===== src/rtl/fetch_pkg.sv =====
// rtl/fetch_pkg.sv - shared widths, reset PC default and prefetch entry type for instr_fetch
package fetch_pkg;

  localparam int DATA_WIDTH        = 16;
  localparam int ADDRESS_WIDTH     = 16;
  localparam int INSTRUCTION_WIDTH = 15;

  localparam logic [ADDRESS_WIDTH-1:0] DEFAULT_RESET_PC = 16'h0000;

  typedef struct packed {
    logic [ADDRESS_WIDTH-1:0] pc;
    logic [DATA_WIDTH-1:0]    word;
  } fetch_entry_t;

endpackage


===== src/rtl/fetch_fifo.sv =====
// rtl/fetch_fifo.sv - prefetch FIFO of {pc, word} entries with synchronous clear
module fetch_fifo
  import fetch_pkg::*;
#(
  parameter int DEPTH = 4
) (
  input  logic                     clk,
  input  logic                     rst_n,
  input  logic                     clear_i,
  input  logic                     push_i,
  input  fetch_entry_t             push_data_i,
  input  logic                     pop_i,
  output fetch_entry_t             head_o,
  output logic                     empty_o,
  output logic                     full_o,
  output logic [$clog2(DEPTH):0]   count_o
);

  localparam int AW = $clog2(DEPTH);

  fetch_entry_t    mem_q [DEPTH];
  logic [AW-1:0]   wr_ptr_q, wr_ptr_d;
  logic [AW-1:0]   rd_ptr_q, rd_ptr_d;
  logic [AW:0]     count_q, count_d;
  logic            do_push, do_pop;

  assign empty_o = (count_q == '0);
  assign full_o  = (count_q == (AW+1)'(DEPTH));
  assign do_push = push_i && !full_o && !clear_i;
  assign do_pop  = pop_i && !empty_o && !clear_i;
  assign head_o  = mem_q[rd_ptr_q];
  assign count_o = count_q;

  always_comb begin
    wr_ptr_d = wr_ptr_q;
    rd_ptr_d = rd_ptr_q;
    count_d  = count_q;
    if (clear_i) begin
      wr_ptr_d = '0;
      rd_ptr_d = '0;
      count_d  = '0;
    end else begin
      if (do_push) wr_ptr_d = wr_ptr_q + AW'(1);
      if (do_pop)  rd_ptr_d = rd_ptr_q + AW'(1);
      count_d = count_q + (AW+1)'(do_push) - (AW+1)'(do_pop);
    end
  end

  always_ff @(posedge clk or negedge rst_n) begin
    if (!rst_n) begin
      wr_ptr_q <= '0;
      rd_ptr_q <= '0;
      count_q  <= '0;
    end else begin
      wr_ptr_q <= wr_ptr_d;
      rd_ptr_q <= rd_ptr_d;
      count_q  <= count_d;
    end
  end

  // Storage needs no reset: nothing is read until count says it was written.
  always_ff @(posedge clk) begin
    if (do_push) mem_q[wr_ptr_q] <= push_data_i;
  end

  a_no_overflow: assert property (@(posedge clk) disable iff (!rst_n)
    !(push_i && full_o && !clear_i));

endmodule


===== src/rtl/instr_fetch.sv =====
// rtl/instr_fetch.sv - PC, request issue and response tracking in front of the prefetch FIFO
module instr_fetch
  import fetch_pkg::*;
#(
  parameter int                       FIFO_DEPTH = 4,
  parameter logic [ADDRESS_WIDTH-1:0] RESET_PC   = DEFAULT_RESET_PC
) (
  input  logic                         clk,
  input  logic                         rst_n,
  output logic                         mem_req,
  output logic [ADDRESS_WIDTH-1:0]     mem_addr,
  input  logic [DATA_WIDTH-1:0]        mem_rdata,
  input  logic                         mem_rvalid,
  input  logic                         core_busy,
  input  logic                         redirect_en,
  input  logic [ADDRESS_WIDTH-1:0]     redirect_addr,
  output logic [INSTRUCTION_WIDTH-1:0] instruction,
  output logic                         instr_valid,
  output logic [ADDRESS_WIDTH-1:0]     instr_pc
);

  localparam int            CW          = $clog2(FIFO_DEPTH) + 1;
  localparam logic [CW:0]   DEPTH_LIMIT = (CW+1)'(FIFO_DEPTH);

  logic [ADDRESS_WIDTH-1:0] fetch_pc_q, fetch_pc_d;
  logic [CW-1:0]            outstanding_q, outstanding_d;
  logic [CW-1:0]            discard_q, discard_d;
  logic [CW-1:0]            fifo_count;
  logic                     fifo_empty, fifo_full_unused;
  logic                     fifo_push, fifo_pop, rsp_drop;
  fetch_entry_t             push_entry, head_entry;
  logic [DATA_WIDTH-INSTRUCTION_WIDTH-1:0] rsvd_bits_unused;

  assign mem_req  = rst_n && !redirect_en &&
                    (({1'b0, fifo_count} + {1'b0, outstanding_q}) < DEPTH_LIMIT);
  assign mem_addr = fetch_pc_q;

  assign rsp_drop  = mem_rvalid && (discard_q != '0);
  assign fifo_push = mem_rvalid && !rsp_drop && !redirect_en;
  assign fifo_pop  = instr_valid && !core_busy && !redirect_en;

  // In-order memory: once stale responses are drained, the oldest live request sits this far behind the PC.
  assign push_entry = '{pc: fetch_pc_q - ADDRESS_WIDTH'(outstanding_q), word: mem_rdata};

  fetch_fifo #(.DEPTH(FIFO_DEPTH)) u_fifo (
    .clk         (clk),
    .rst_n       (rst_n),
    .clear_i     (redirect_en),
    .push_i      (fifo_push),
    .push_data_i (push_entry),
    .pop_i       (fifo_pop),
    .head_o      (head_entry),
    .empty_o     (fifo_empty),
    .full_o      (fifo_full_unused),
    .count_o     (fifo_count)
  );

  assign instr_valid      = !fifo_empty;
  assign instruction      = instr_valid ? head_entry.word[INSTRUCTION_WIDTH-1:0] : '0;
  assign instr_pc         = instr_valid ? head_entry.pc : RESET_PC;
  assign rsvd_bits_unused = head_entry.word[DATA_WIDTH-1:INSTRUCTION_WIDTH];

  always_comb begin
    fetch_pc_d    = fetch_pc_q;
    discard_d     = discard_q;
    outstanding_d = outstanding_q + CW'(mem_req) - CW'(mem_rvalid);
    if (mem_req)  fetch_pc_d = fetch_pc_q + ADDRESS_WIDTH'(1);
    if (rsp_drop) discard_d  = discard_q - CW'(1);
    if (redirect_en) begin
      fetch_pc_d = redirect_addr;
      discard_d  = outstanding_q - CW'(mem_rvalid);
    end
  end

  always_ff @(posedge clk or negedge rst_n) begin
    if (!rst_n) begin
      fetch_pc_q    <= RESET_PC;
      outstanding_q <= '0;
      discard_q     <= '0;
    end else begin
      fetch_pc_q    <= fetch_pc_d;
      outstanding_q <= outstanding_d;
      discard_q     <= discard_d;
    end
  end

endmodule


===== config.mk =====
export PLATFORM = ihp-sg13g2
export DESIGN_NAME = instr_fetch
export DESIGN_NICKNAME = d
export VERILOG_FILES = /design/src/rtl/fetch_pkg.sv /design/src/rtl/fetch_fifo.sv /design/src/rtl/instr_fetch.sv
export SDC_FILE = /design/constraint.sdc
export NUM_CORES = 1
export LEC_CHECK = 0
export ABC_CLOCK_PERIOD_IN_PS = 4400
export BUFFER_PORTS_ARGS = -buffer_cell sg13g2_buf_4
export CAP_MARGIN = 20
export CORE_MARGIN = 22
export CORE_UTILIZATION = 55
export DETAILED_ROUTE_END_ITERATION = 8
export PLACE_DENSITY = 0.77
export SKIP_CTS_REPAIR_TIMING = 1
export SYNTH_ARGS = -nofsm -noshare
export SYNTH_HDL_FRONTEND = slang
export SYNTH_HIERARCHICAL = 1
export SYNTH_SLANG_ARGS = --single-unit
export TNS_END_PERCENT = 10

===== constraint.sdc =====
create_clock -name clk -period 4.4 [get_ports clk]
set_clock_uncertainty 0.2 [all_clocks]
set_input_delay 0 -clock clk [delete_from_list [all_inputs] [get_ports clk]]
set_output_delay 0 -clock clk [all_outputs]
set_load 0.01 [all_outputs]

Yosys cells after proc, flatten, opt, wreduce, memory -nomap -nowiden

Memories as Yosys holds them, arrays and structs flattened.
Cells that the tools add are included.

Register bits after elaboration: 29
Memory bits (writable): 128
Input port bits: 37
Output and inout port bits: 49
Word-level logic and storage cells: 55
Memories: 1

Memories:

| name         | depth | bits a word | rd ports | clocked after memory_dff | write ports | RTL line         | source |
|---|---|---|---|---|---|---|---|
| u_fifo.mem_q | 4     | 32          | 1        | 0                        | 1           | fetch_fifo.sv:21 | `fetch_entry_t mem_q [DEPTH];` |

Add/subtract/negate cells: 11
$lt $le $gt $ge: 1
Equal/unequal tests: 1
Multiplexer cells: 13
Reduce and logical (&&, ||, !) cells: 22

Operator list:

| cell                                                | number |
|---|---|
| two-way mux 16 bit                                  | 3 |
| adder 16 x 1 -> 16 bit (second input constant)      | 1 |
| subtractor 16 x 3 -> 16 bit                         | 1 |
| two-way mux 15 bit                                  | 1 |
| logical AND 1 bit                                   | 11 |
| two-way mux 3 bit                                   | 3 |
| subtractor 3 x 1 -> 3 bit                           | 3 |
| two-way mux 2 bit                                   | 4 |
| nonzero test 2 bit                                  | 4 |
| adder 3 x 1 -> 3 bit                                | 2 |
| zero test 1 bit                                     | 5 |
| adder 2 x 1 -> 2 bit (second input constant)        | 2 |
| adder 3 x 3 -> 4 bit                                | 1 |
| < comparator 4 x 3 -> 1 bit (second input constant) | 1 |
| == test 3 bit (second input constant)               | 1 |
| zero test 3 bit                                     | 1 |
| nonzero test 3 bit                                  | 1 |
| subtractor 3 x 1 -> 3 bit (second input constant)   | 1 |
| two-way mux 1 bit                                   | 2 |

Longest topological paths before layout

Gate-level depths: netlist of the first run.

Word-level depth: 10
Gate-level depth with buffers: 11

Hierarchy

The synthesis of the first run kept the hierarchy.

By module, submodules not included:

| module      | times used | cells an instance | area an instance (µm²) | sequential area each (µm²) |
|---|---|---|---|---|
| fetch_fifo  | 1          | 370               | 11336.3                | 6613.5 |
| instr_fetch | 1          | 248               | 3290.9                 | 1077.8 |

Least setup slack after synthesis of the first run

No wires, ideal clock.

Path kind: input -> register
Start point: input port redirect_en
End point: memory u_fifo/mem_q[1][10] (netlist name)
Setup time: 0.118 ns
Arrival: 1.242 ns
Setup slack: 2.840 ns
Stages on the path: 11
Buffers on the path: 6
Cells stage by stage: buf_4 > buf_1 > buf_1 > nor4_1 > buf_8 > nand2_1 > a21oi_1 > nand2_2 > buf_8 > buf_8 > mux2_1

Longest elaborated chain between the ends: 6

RTL lines:

| element                                 | RTL line          | source |
|---|---|---|
| start, declared                         | instr_fetch.sv:15 | `input logic redirect_en,` |
| zero test 1 bit                         | instr_fetch.sv:39 | `assign fifo_push = mem_rvalid && !rsp_drop && !redirect_en;` |
| logical AND 1 bit                       | instr_fetch.sv:39 |  |
| via fifo_push                           | instr_fetch.sv:30 | `logic fifo_push, fifo_pop, rsp_drop;` |
| logical AND 1 bit (2 in series)         | fetch_fifo.sv:29  | `assign do_push = push_i && !full_o && !clear_i;` |
| two-way mux 1 bit                       | fetch_fifo.sv:63  | `if (do_push) mem_q[wr_ptr_q] <= push_data_i;` |
| two-way mux 1 bit (not written as such) | fetch_fifo.sv:63  |  |
| end, declared                           | fetch_fifo.sv:21  |  |

The timed path passes the listed nets, and every way through them passes these cells.

Final worst setup path of the first run

Start point: register discard_q[0]
End point: memory u_fifo/mem_q[2][11] (netlist name)

Longest elaborated chain between the ends: 9

RTL lines:

| element                                 | RTL line          | source |
|---|---|---|
| start, declared                         | instr_fetch.sv:27 | `logic [CW-1:0] discard_q, discard_d;` |
| start signal, assigned                  | instr_fetch.sv:83 | `discard_q <= discard_d;` |
| nonzero test 3 bit                      | instr_fetch.sv:38 | `assign rsp_drop = mem_rvalid && (discard_q != '0);` |
| logical AND 1 bit                       | instr_fetch.sv:38 |  |
| zero test 1 bit                         | instr_fetch.sv:39 |  |
| logical AND 1 bit (2 in series)         | instr_fetch.sv:39 |  |
| via fifo_push                           | instr_fetch.sv:30 |  |
| logical AND 1 bit (2 in series)         | fetch_fifo.sv:29  |  |
| two-way mux 1 bit                       | fetch_fifo.sv:63  |  |
| two-way mux 1 bit (not written as such) | fetch_fifo.sv:63  |  |

The timed path passes the listed nets, and every way through them passes these cells.

==> summary.txt, run 1 <==
Outcome - complete, but fails checks
Failing checks - fanout limit
Peak VDD IR - 0.002455 V
Post-Syn Area - 14320 um2
Critical Path RT - 4460 ps
Relative slew slack - 0.7427
Setup violators final - 0
Die Wd - 205.3 um
Yosys warns - 4
Worst EP arrival - 2610 ps
FF/Latch Area - 7495 um2
Max Fclk - 391.9 MHz
Path depth of the worst reg2reg path - 7
Final hold vios - 0
Hold Path Sink - mem_addr[15]
Pin count of the biggest net entering global routing - 17
Fillcell total - 1025
Final setup TNS - 0 ps
Delay of the slowest critical-path stage - 560 ps
Fin util - 0.7201
Total wire length - 26090 um
Crit path launch type - flop
Critical path endpoint category - flop
Delay-heaviest family, CP - simple AND/OR/NAND/NOR gates
Rows - 42
Starting DRT DRC Count - 332
R2r endpoint - u_fifo/mem_q[2][11]
Cell mode on critical path - buf_1
Synthesized instance count - 608
WP buf/inv - 3
Antenna violations before repair - 0
Leakage - 611.0 nW
Port buffer count - 84
Via density - 5.966
Slowest cell on crit path - nand4_1
Detailed placement HPWL - 18890 um
First-pass GRT wire length - 39540 um
Max_cap viols - 0
Setup Crit Path Kind - flop to flop
Clock Sinks - 153
Max-slew violation count - 0
Least-Margin Pin Slew - 645.1 ps
Ratio of cells with drive above 1 in the final layout - 0.1585
Worst Hold Margin - 20.65 ps
Final net count - 966
Syn Area/Cell - 23.55 um2
Initial Utilization - 0.5608
Reg clk slew, reported paths - 30 ps
Io pins - 86
All-Layer GR Usage - 0.08026
Clock Latency Late Sink - 370 ps
R2R Path Start - discard_q[0]
Multi-input gate area - 5873 um2
1st-pass router iterations - 4
Routability cong. - 0.5436
Final Cycle Share - 0.5800
CP Max Fanout - 8
Grt total ovfl - 0
Drt drc - 0
Max clock buf depth - 3
DR WL/cell - 27.93 um
Die Span Y - 205.3 um
R2R setup slack - 1850 ps
Total CTS buffers - 49
Antenna cell count - 0
Via Count - 5572
Core ar. - 25530 um2
Tap cells - 0
Fin crit period - 2552 ps
Cells on Worst Hold Path - 4
Die area - 42160 um2
Post-route ant nets - 0
Area Growth Syn to Fin - 28.42%
CTS tree - built
Max-fanout violation count - 1
Hold Startpoint - redirect_addr[15]
CTS root buf - buf_8
RSZ-0062 raised after global routing - no
Hold Path Class - primary input to flop
CP Cell Sequence - nand2b_1, nor4_1, nand4_1, buf_1, buf_1, buf_1, mux2_1
Vias in the first global route - 5757
H-Tree Depth - 5
Power per Cell Area - 252.6 nW/um2
==> stage by stage <==
| stage | total power [mW] | cell area, um2 | setup slack, ps | cells |
|---|---|---|---|---|
| after global routing | 4.809 | 18380 | 1637 | 934 |
| after global placement | 3.025 | 15940 | 1946 | 823 |
| final | 4.643 | 18380 | 1848 | 934 |
| after CTS | 4.624 | 17490 | 1828 | 879 |
| after floorplan | 2.861 | 15210 | 2840 | 731 |
| after detailed placement | 3.059 | 15940 | 1848 | 823 |
==> area by class of cell <==
type | count | area share
Inverter | 17 | 0.005034
Multi-Input combinational cell | 395 | 0.3195
Tie cell | 124 | 0.04895
Sequential cell | 153 | 0.4077
Clock buffer | 49 | 0.08182
Clock inverter | 7 | 0.002073
Timing Repair Buffer | 189 | 0.1349
==> worst reg2reg max path: stages (launching register included) <==
cell      delay (ps)
dfrbpq_1         180
nand2b_1         130
nor4_1           520
nand4_1          560
buf_1            270
buf_1            200
buf_1            200
mux2_1           180
==> registers in the layout, summed over array words and instances (netlist names) <==
| name | count |
|---|---|
| u_fifo/rd_ptr_q | 2 |
| u_fifo/count_o | 3 |
| mem_addr | 16 |
| discard_q | 3 |
| outstanding_q | 3 |
| u_fifo/mem_q | 124 |
| u_fifo/wr_ptr_q | 2 |
==> metal layers <==
layer	global-route usage	routed length, um	up-vias
Metal5	0	0	-
Metal4	0.001895	618	0
Metal3	0.1260	11050	123
Metal2	0.2018	14420	2580
Metal1	-	-	2869
==> cell usage in the layout (no fill, tap or decap), types with 11 or more instances in the layout <==
cell	instances
dfrbpq_1	153
mux2_1	124
tiehi	124
buf_4	84
dlygate4sd3_1	55
buf_1	50
nor2b_1	41
buf_8	33
mux4_1	31
o21ai_1	27
inv_1	24
a21oi_1	17
nand2_1	17
nor2_1	17
buf_16	16
xnor2_1	15
nand2b_1	14
nor3_1	13
a22oi_1	11
==> worst max-delay path by stage <==
| stage | cells after the start | from | end |
|---|---|---|---|
| 6_report | 7 | discard_q[0] | u_fifo/mem_q[2][11] |
| 5_1_grt | 7 | discard_q[0] | u_fifo/mem_q[2][14] |
| 3_5_place_dp | 7 | discard_q[0] | u_fifo/mem_q[2][11] |
| 2_1_floorplan | 11 | redirect_en | u_fifo/mem_q[1][10] |
| 4_1_cts | 7 | discard_q[0] | u_fifo/mem_q[2][6] |
| 3_3_place_gp | 7 | discard_q[0] | u_fifo/mem_q[2][6] |
==> power by group <==
| part | switching [mW] | internal, mW |
|---|---|---|
| Sequential | 0.122 | 2.24 |
| Combinational | 0.274 | 0.443 |
| Clock | 0.477 | 1.08 |
| Total | 0.873 | 3.77 |
Note: power is estimated with default switching activity, not from simulation.
==> run 2: changes to the inputs <==
Settings changed: ABC_CLOCK_PERIOD_IN_PS 4400 to 2650.
Clock period 4.4 ns to 2.65 ns, I/O delays scaled along.
==> run 2 against run 1 <==
The run still ends with fanout limit unresolved. Critical path depth unchanged. Routed wire length increased by 0.96%. Clock-buffer cell count unchanged. Critical endpoint is now u_fifo/count_o[0]. Largest power group unchanged. Maximum frequency increased by 9.0%. Setup slack got worse by 1500 ps. Cell count increased by 0.32%. Largest cell class unchanged. Die area unchanged. Sequential share of layout area decreased by 0.088 points.
==> summary.txt, run 2 (same netlist as run 1, synthesis figures left out) <==
Relative slew slack - 0.7182
Grt total ovfl - 0
First-pass GRT wire length - 39630 um
Core ar. - 25530 um2
CP Max Fanout - 8
WL Metal4 - 606 um
Total CTS buffers - 49
Initial Utilization - 0.5608
Critical path endpoint category - flop
Hold Path Class - primary input to flop
Antenna cell count - 0
Final net count - 969
Power per Cell Area - 418.3 nW/um2
CTS root buf - buf_8
Leakage - 617.8 nW
Most flop-heavy register - u_fifo/mem_q
Placed cells - 825
Rows - 42
Setup Crit Path Kind - flop to flop
Die Wd - 205.3 um
Net Sw Frac - 0.1875
DR WL/cell - 28.11 um
Starting DRT DRC Count - 274
Max-slew violation count - 0
Max clock buf depth - 3
Routability cong. - 0.5442
Post-route ant nets - 0
Psw - 1.445 mW
RSZ-0062 raised after global routing - no
Final Cycle Share - 0.8837
Clock share of power - 0.334
All-Layer GR Usage - 0.08063
R2R setup slack - 310 ps
Worst EP arrival - 2390 ps
Critical Path RT - 2700 ps
Top sig layer - Metal4
Most frequent cells in the layout - 153 x dfrbpq_1, 124 x mux2_1, 124 x tiehi
Peak VDD IR - 0.004753 V
Clock Latency Late Sink - 370 ps
Via density - 5.932
Sequential share of power - 0.511
Failing checks - fanout limit
Port buffer count - 84
WL Metal2 - 14630 um
Final setup TNS - 0 ps
Antenna violations before repair - 0
Total wire length - 26340 um
Max-fanout violation count - 1
Fillcell total - 982
H-Tree Depth - 5
Clock Sinks - 153
Most common cell after layout, fill and taps aside - dfrbpq_1
Internal cell power - 6.261 mW
Detailed placement HPWL - 19110 um
Pin count of the biggest net entering global routing - 17
Least-Margin Pin Slew - 706.5 ps
1st-pass router iterations - 5
Power Total - 7.706 mW
Outcome - complete, but fails checks
Area Growth Syn to Fin - 28.69%
Metal3 Routed Length - 11100 um
CTS tree - built
Die Span Y - 205.3 um
Final Non-Filler Cells - 937
Setup violators final - 0
Final hold vios - 0
Max_cap viols - 0
Comb power frac - 0.155
Ratio of cells with drive above 1 in the final layout - 0.1601
Tap cells - 0
Fin crit period - 2342 ps
Max reg flops - 124
Die area - 42160 um2
Max Fclk - 427.0 MHz
Via Count - 5558
Crit path launch type - flop
Io pins - 86
Reg clk slew, reported paths - 30 ps
Drt drc - 0
Vias in the first global route - 5752
==> run 2: power groups by stage <==
stage	Clock [mW]	Combinational, mW	Sequential, mW
finish	2.57	1.20	3.94
global route	2.69	1.30	3.97
CTS	2.59	1.14	3.94
detailed placement	0	1.13	3.96
global placement	0	1.09	3.94
floorplan	0	0.860	3.89
==> run 2: worst paths after layout <==
kind / startpoint / endpoint / depth (start not counted)
worst max-delay path: u_fifo/count_o[0] / u_fifo/count_o[0] / 7
max in group asynchronous: rst_n / u_fifo/count_o[1] / 5
worst max register to register: u_fifo/count_o[0] / u_fifo/count_o[0] / 7
worst min register to register: u_fifo/mem_q[1][22] / u_fifo/mem_q[1][22] / 1
min in group asynchronous: rst_n / mem_addr[13] / 3
worst min-delay path: redirect_addr[12] / mem_addr[12] / 4
==> run 2: area by class of cell <==
class,instances,area [um2],share of cell area
clock inverter,7,38.10,0.002068
inverter,17,92.53,0.005023
timing repair buffer,192,2520,0.1368
clock buffer,49,1504,0.08164
multi-input combinational,395,5873,0.3188
sequential,153,7495,0.4068
tie,124,899.9,0.04885
==> run 2: metrics by stage <==
stage / hold WS, ps / util / worst slack, ps / instance area [um2]
after global routing: 3.152 / 0.7217 / 87.11 / 18420
after CTS: -418.6 / 0.6859 / 573.3 / 17510
after floorplan: -118.8 / - / 1090 / 15210
final: 15.53 / 0.7217 / 308.2 / 18420
after global placement: -30.28 / 0.6254 / 732.5 / 15970
after detailed placement: -31.07 / 0.6254 / 635.0 / 15970
==> run 2: metal layers <==
metal	vias to the layer above	track usage
Metal3	113	0.1262
Metal1	2877	-
Metal4	0	0.0008423
Metal2	2568	0.2044
Metal5	-	0
==> run 2: worst max-delay path: stages (launching register included) <==
cell and delay, ps:
dfrbpq_1 210, nor3_1 580, nor3_1 350, nor2b_1 250
o21ai_1 120, nand2b_1 50, a221oi_1 40, dlygate4sd3_1 410
==> run 3: changes to the inputs <==
Settings changed: ABC_CLOCK_PERIOD_IN_PS 2650 to 2400.
Clock period 2.65 ns to 2.4 ns, I/O delays scaled along.
==> run 3 against run 2 <==
Maximum frequency rose by 13%. The flow still finishes with violations (fanout limit). Combinational power grew 10%. Largest cell class unchanged. Design area is essentially flat. Critical endpoint is now mem_addr[13]. Flip-flop and latch count stayed put. Critical path type unchanged. Register-to-register slack improved by 20 ps.
==> summary.txt, run 3 (same netlist as run 1, synthesis figures left out) <==
Vias in the first global route - 5705
Critical path endpoint category - flop
Die Wd - 205.3 um
Fillcell total - 1014
RSZ-0062 raised after global routing - no
Delay of the slowest critical-path stage - 390 ps
Worst EP arrival - 2130 ps
CTS root buf - buf_8
Max clock buf depth - 3
Clock Latency Late Sink - 370 ps
Final setup TNS - 0 ps
DR WL/cell - 27.79 um
Fin area - 18430 um2
Power per Cell Area - 462.3 nW/um2
Leakage - 611.8 nW
Grt total ovfl - 0
Total CTS buffers - 49
Max-fanout violation count - 1
Pin count of the biggest net entering global routing - 17
Slowest cell on crit path - dlygate4sd3_1
Ratio of cells with drive above 1 in the final layout - 0.1596
Final net count - 972
Max reg flops - 124
Final Cycle Share - 0.8638
Relative slew slack - 0.8122
Crit path launch type - flop
H-Tree Depth - 5
Via density - 5.932
Most frequent cells in the layout - 153 x dfrbpq_1, 124 x mux2_1, 124 x tiehi
Detailed placement HPWL - 19150 um
Most common cell after layout, fill and taps aside - dfrbpq_1
CP Max Fanout - 8
Total wire length - 26120 um
Clock Sinks - 153
Area Growth Syn to Fin - 28.75%
DP Area - 15990 um2
Final hold vios - 0
Reg clk slew, reported paths - 30 ps
Drt drc - 0
Port buffer count - 84
Fin crit period - 2073 ps
All-Layer GR Usage - 0.08130
CP Cell Sequence - nand3_1, nor4_1, nand4_1, a22oi_1, o21ai_1, dlygate4sd3_1
Least-Margin Pin Slew - 470.9 ps
Max_cap viols - 0
Cells on Worst Hold Path - 3
Initial Utilization - 0.5608
Max-slew violation count - 0
Die Span Y - 205.3 um
Failing checks - fanout limit
Setup Crit Path Kind - flop to flop
Post-route ant nets - 0
Peak VDD IR - 0.007662 V
Max Fclk - 482.4 MHz
Starting DRT DRC Count - 315
Rows - 42
Pre-CTS setup slack - 389.9 ps
Tap cells - 0
CTS tree - built
Most flop-heavy register - u_fifo/mem_q
First-pass GRT wire length - 39460 um
1st-pass router iterations - 4
Path depth of the worst reg2reg path - 6
Hold Path Class - primary input to flop
Antenna cell count - 0
Routability cong. - 0.5466
Antenna violations before repair - 0
Core ar. - 25530 um2
Setup ws final - 326.9 ps
Outcome - complete, but fails checks
Die area - 42160 um2
Setup violators final - 0
Critical Path RT - 2450 ps
Io pins - 86
Worst Hold Margin - 12.82 ps
Via Count - 5576
## run 3: critical path, delay by kind of cell (launching register included)
kind            cells  cell delay, ps
simple gates        3             890
compound gates      2             170
flops               1             290
buf+inv             1             390
## run 3: area by class of cell
cell class / instances / area, um2 / share of cell area
Clock buffer: 49 / 1504 / 0.08161
Clock inverter: 7 / 38.10 / 0.002067
Inverter: 17 / 92.53 / 0.005021
Multi-Input combinational cell: 395 / 5873 / 0.3187
Sequential cell: 153 / 7495 / 0.4067
Tie cell: 124 / 899.9 / 0.04883
Timing Repair Buffer: 195 / 2527 / 0.1371
## run 3: path summary, 6_finish.rpt
check | to | slack, ps | startpoint
max reg2reg | mem_addr[13] | 330 | mem_addr[0]
max in group asynchronous | u_fifo/rd_ptr_q[0] | 1240 | rst_n
min in group asynchronous | mem_addr[13] | 200 | rst_n
min | u_fifo/mem_q[2][3] | 10 | mem_rdata[3]
max | mem_addr[13] | 330 | mem_addr[0]
min reg2reg | u_fifo/mem_q[2][29] | 120 | u_fifo/mem_q[2][29]
## run 3: per-layer routing
| layer | part of all wire | wire length (um) | up-vias | global-route usage |
|---|---|---|---|---|
| Metal5 | 0.00092 | 24 | - | 0 |
| Metal4 | 0.035 | 904 | 5 | 0.002632 |
| Metal3 | 0.42 | 11070 | 141 | 0.1258 |
| Metal2 | 0.54 | 14120 | 2546 | 0.2060 |
| Metal1 | - | - | 2884 | - |
## run 3: power breakdown
part / switching, mW / total (mW) / internal, mW
sequential: 0.222 / 4.34 / 4.12
clock: 0.880 / 2.86 / 1.98
combinational: 0.503 / 1.32 / 0.815
## run 3: through the flow
step	instances	total power [mW]	utilization
2_1_floorplan	731	5.245	-
3_3_place_gp	829	5.551	0.6264
3_5_place_dp	829	5.613	0.6264
4_1_cts	885	8.474	0.6868
5_1_grt	940	8.809	0.7220
6_report	940	8.520	0.7220
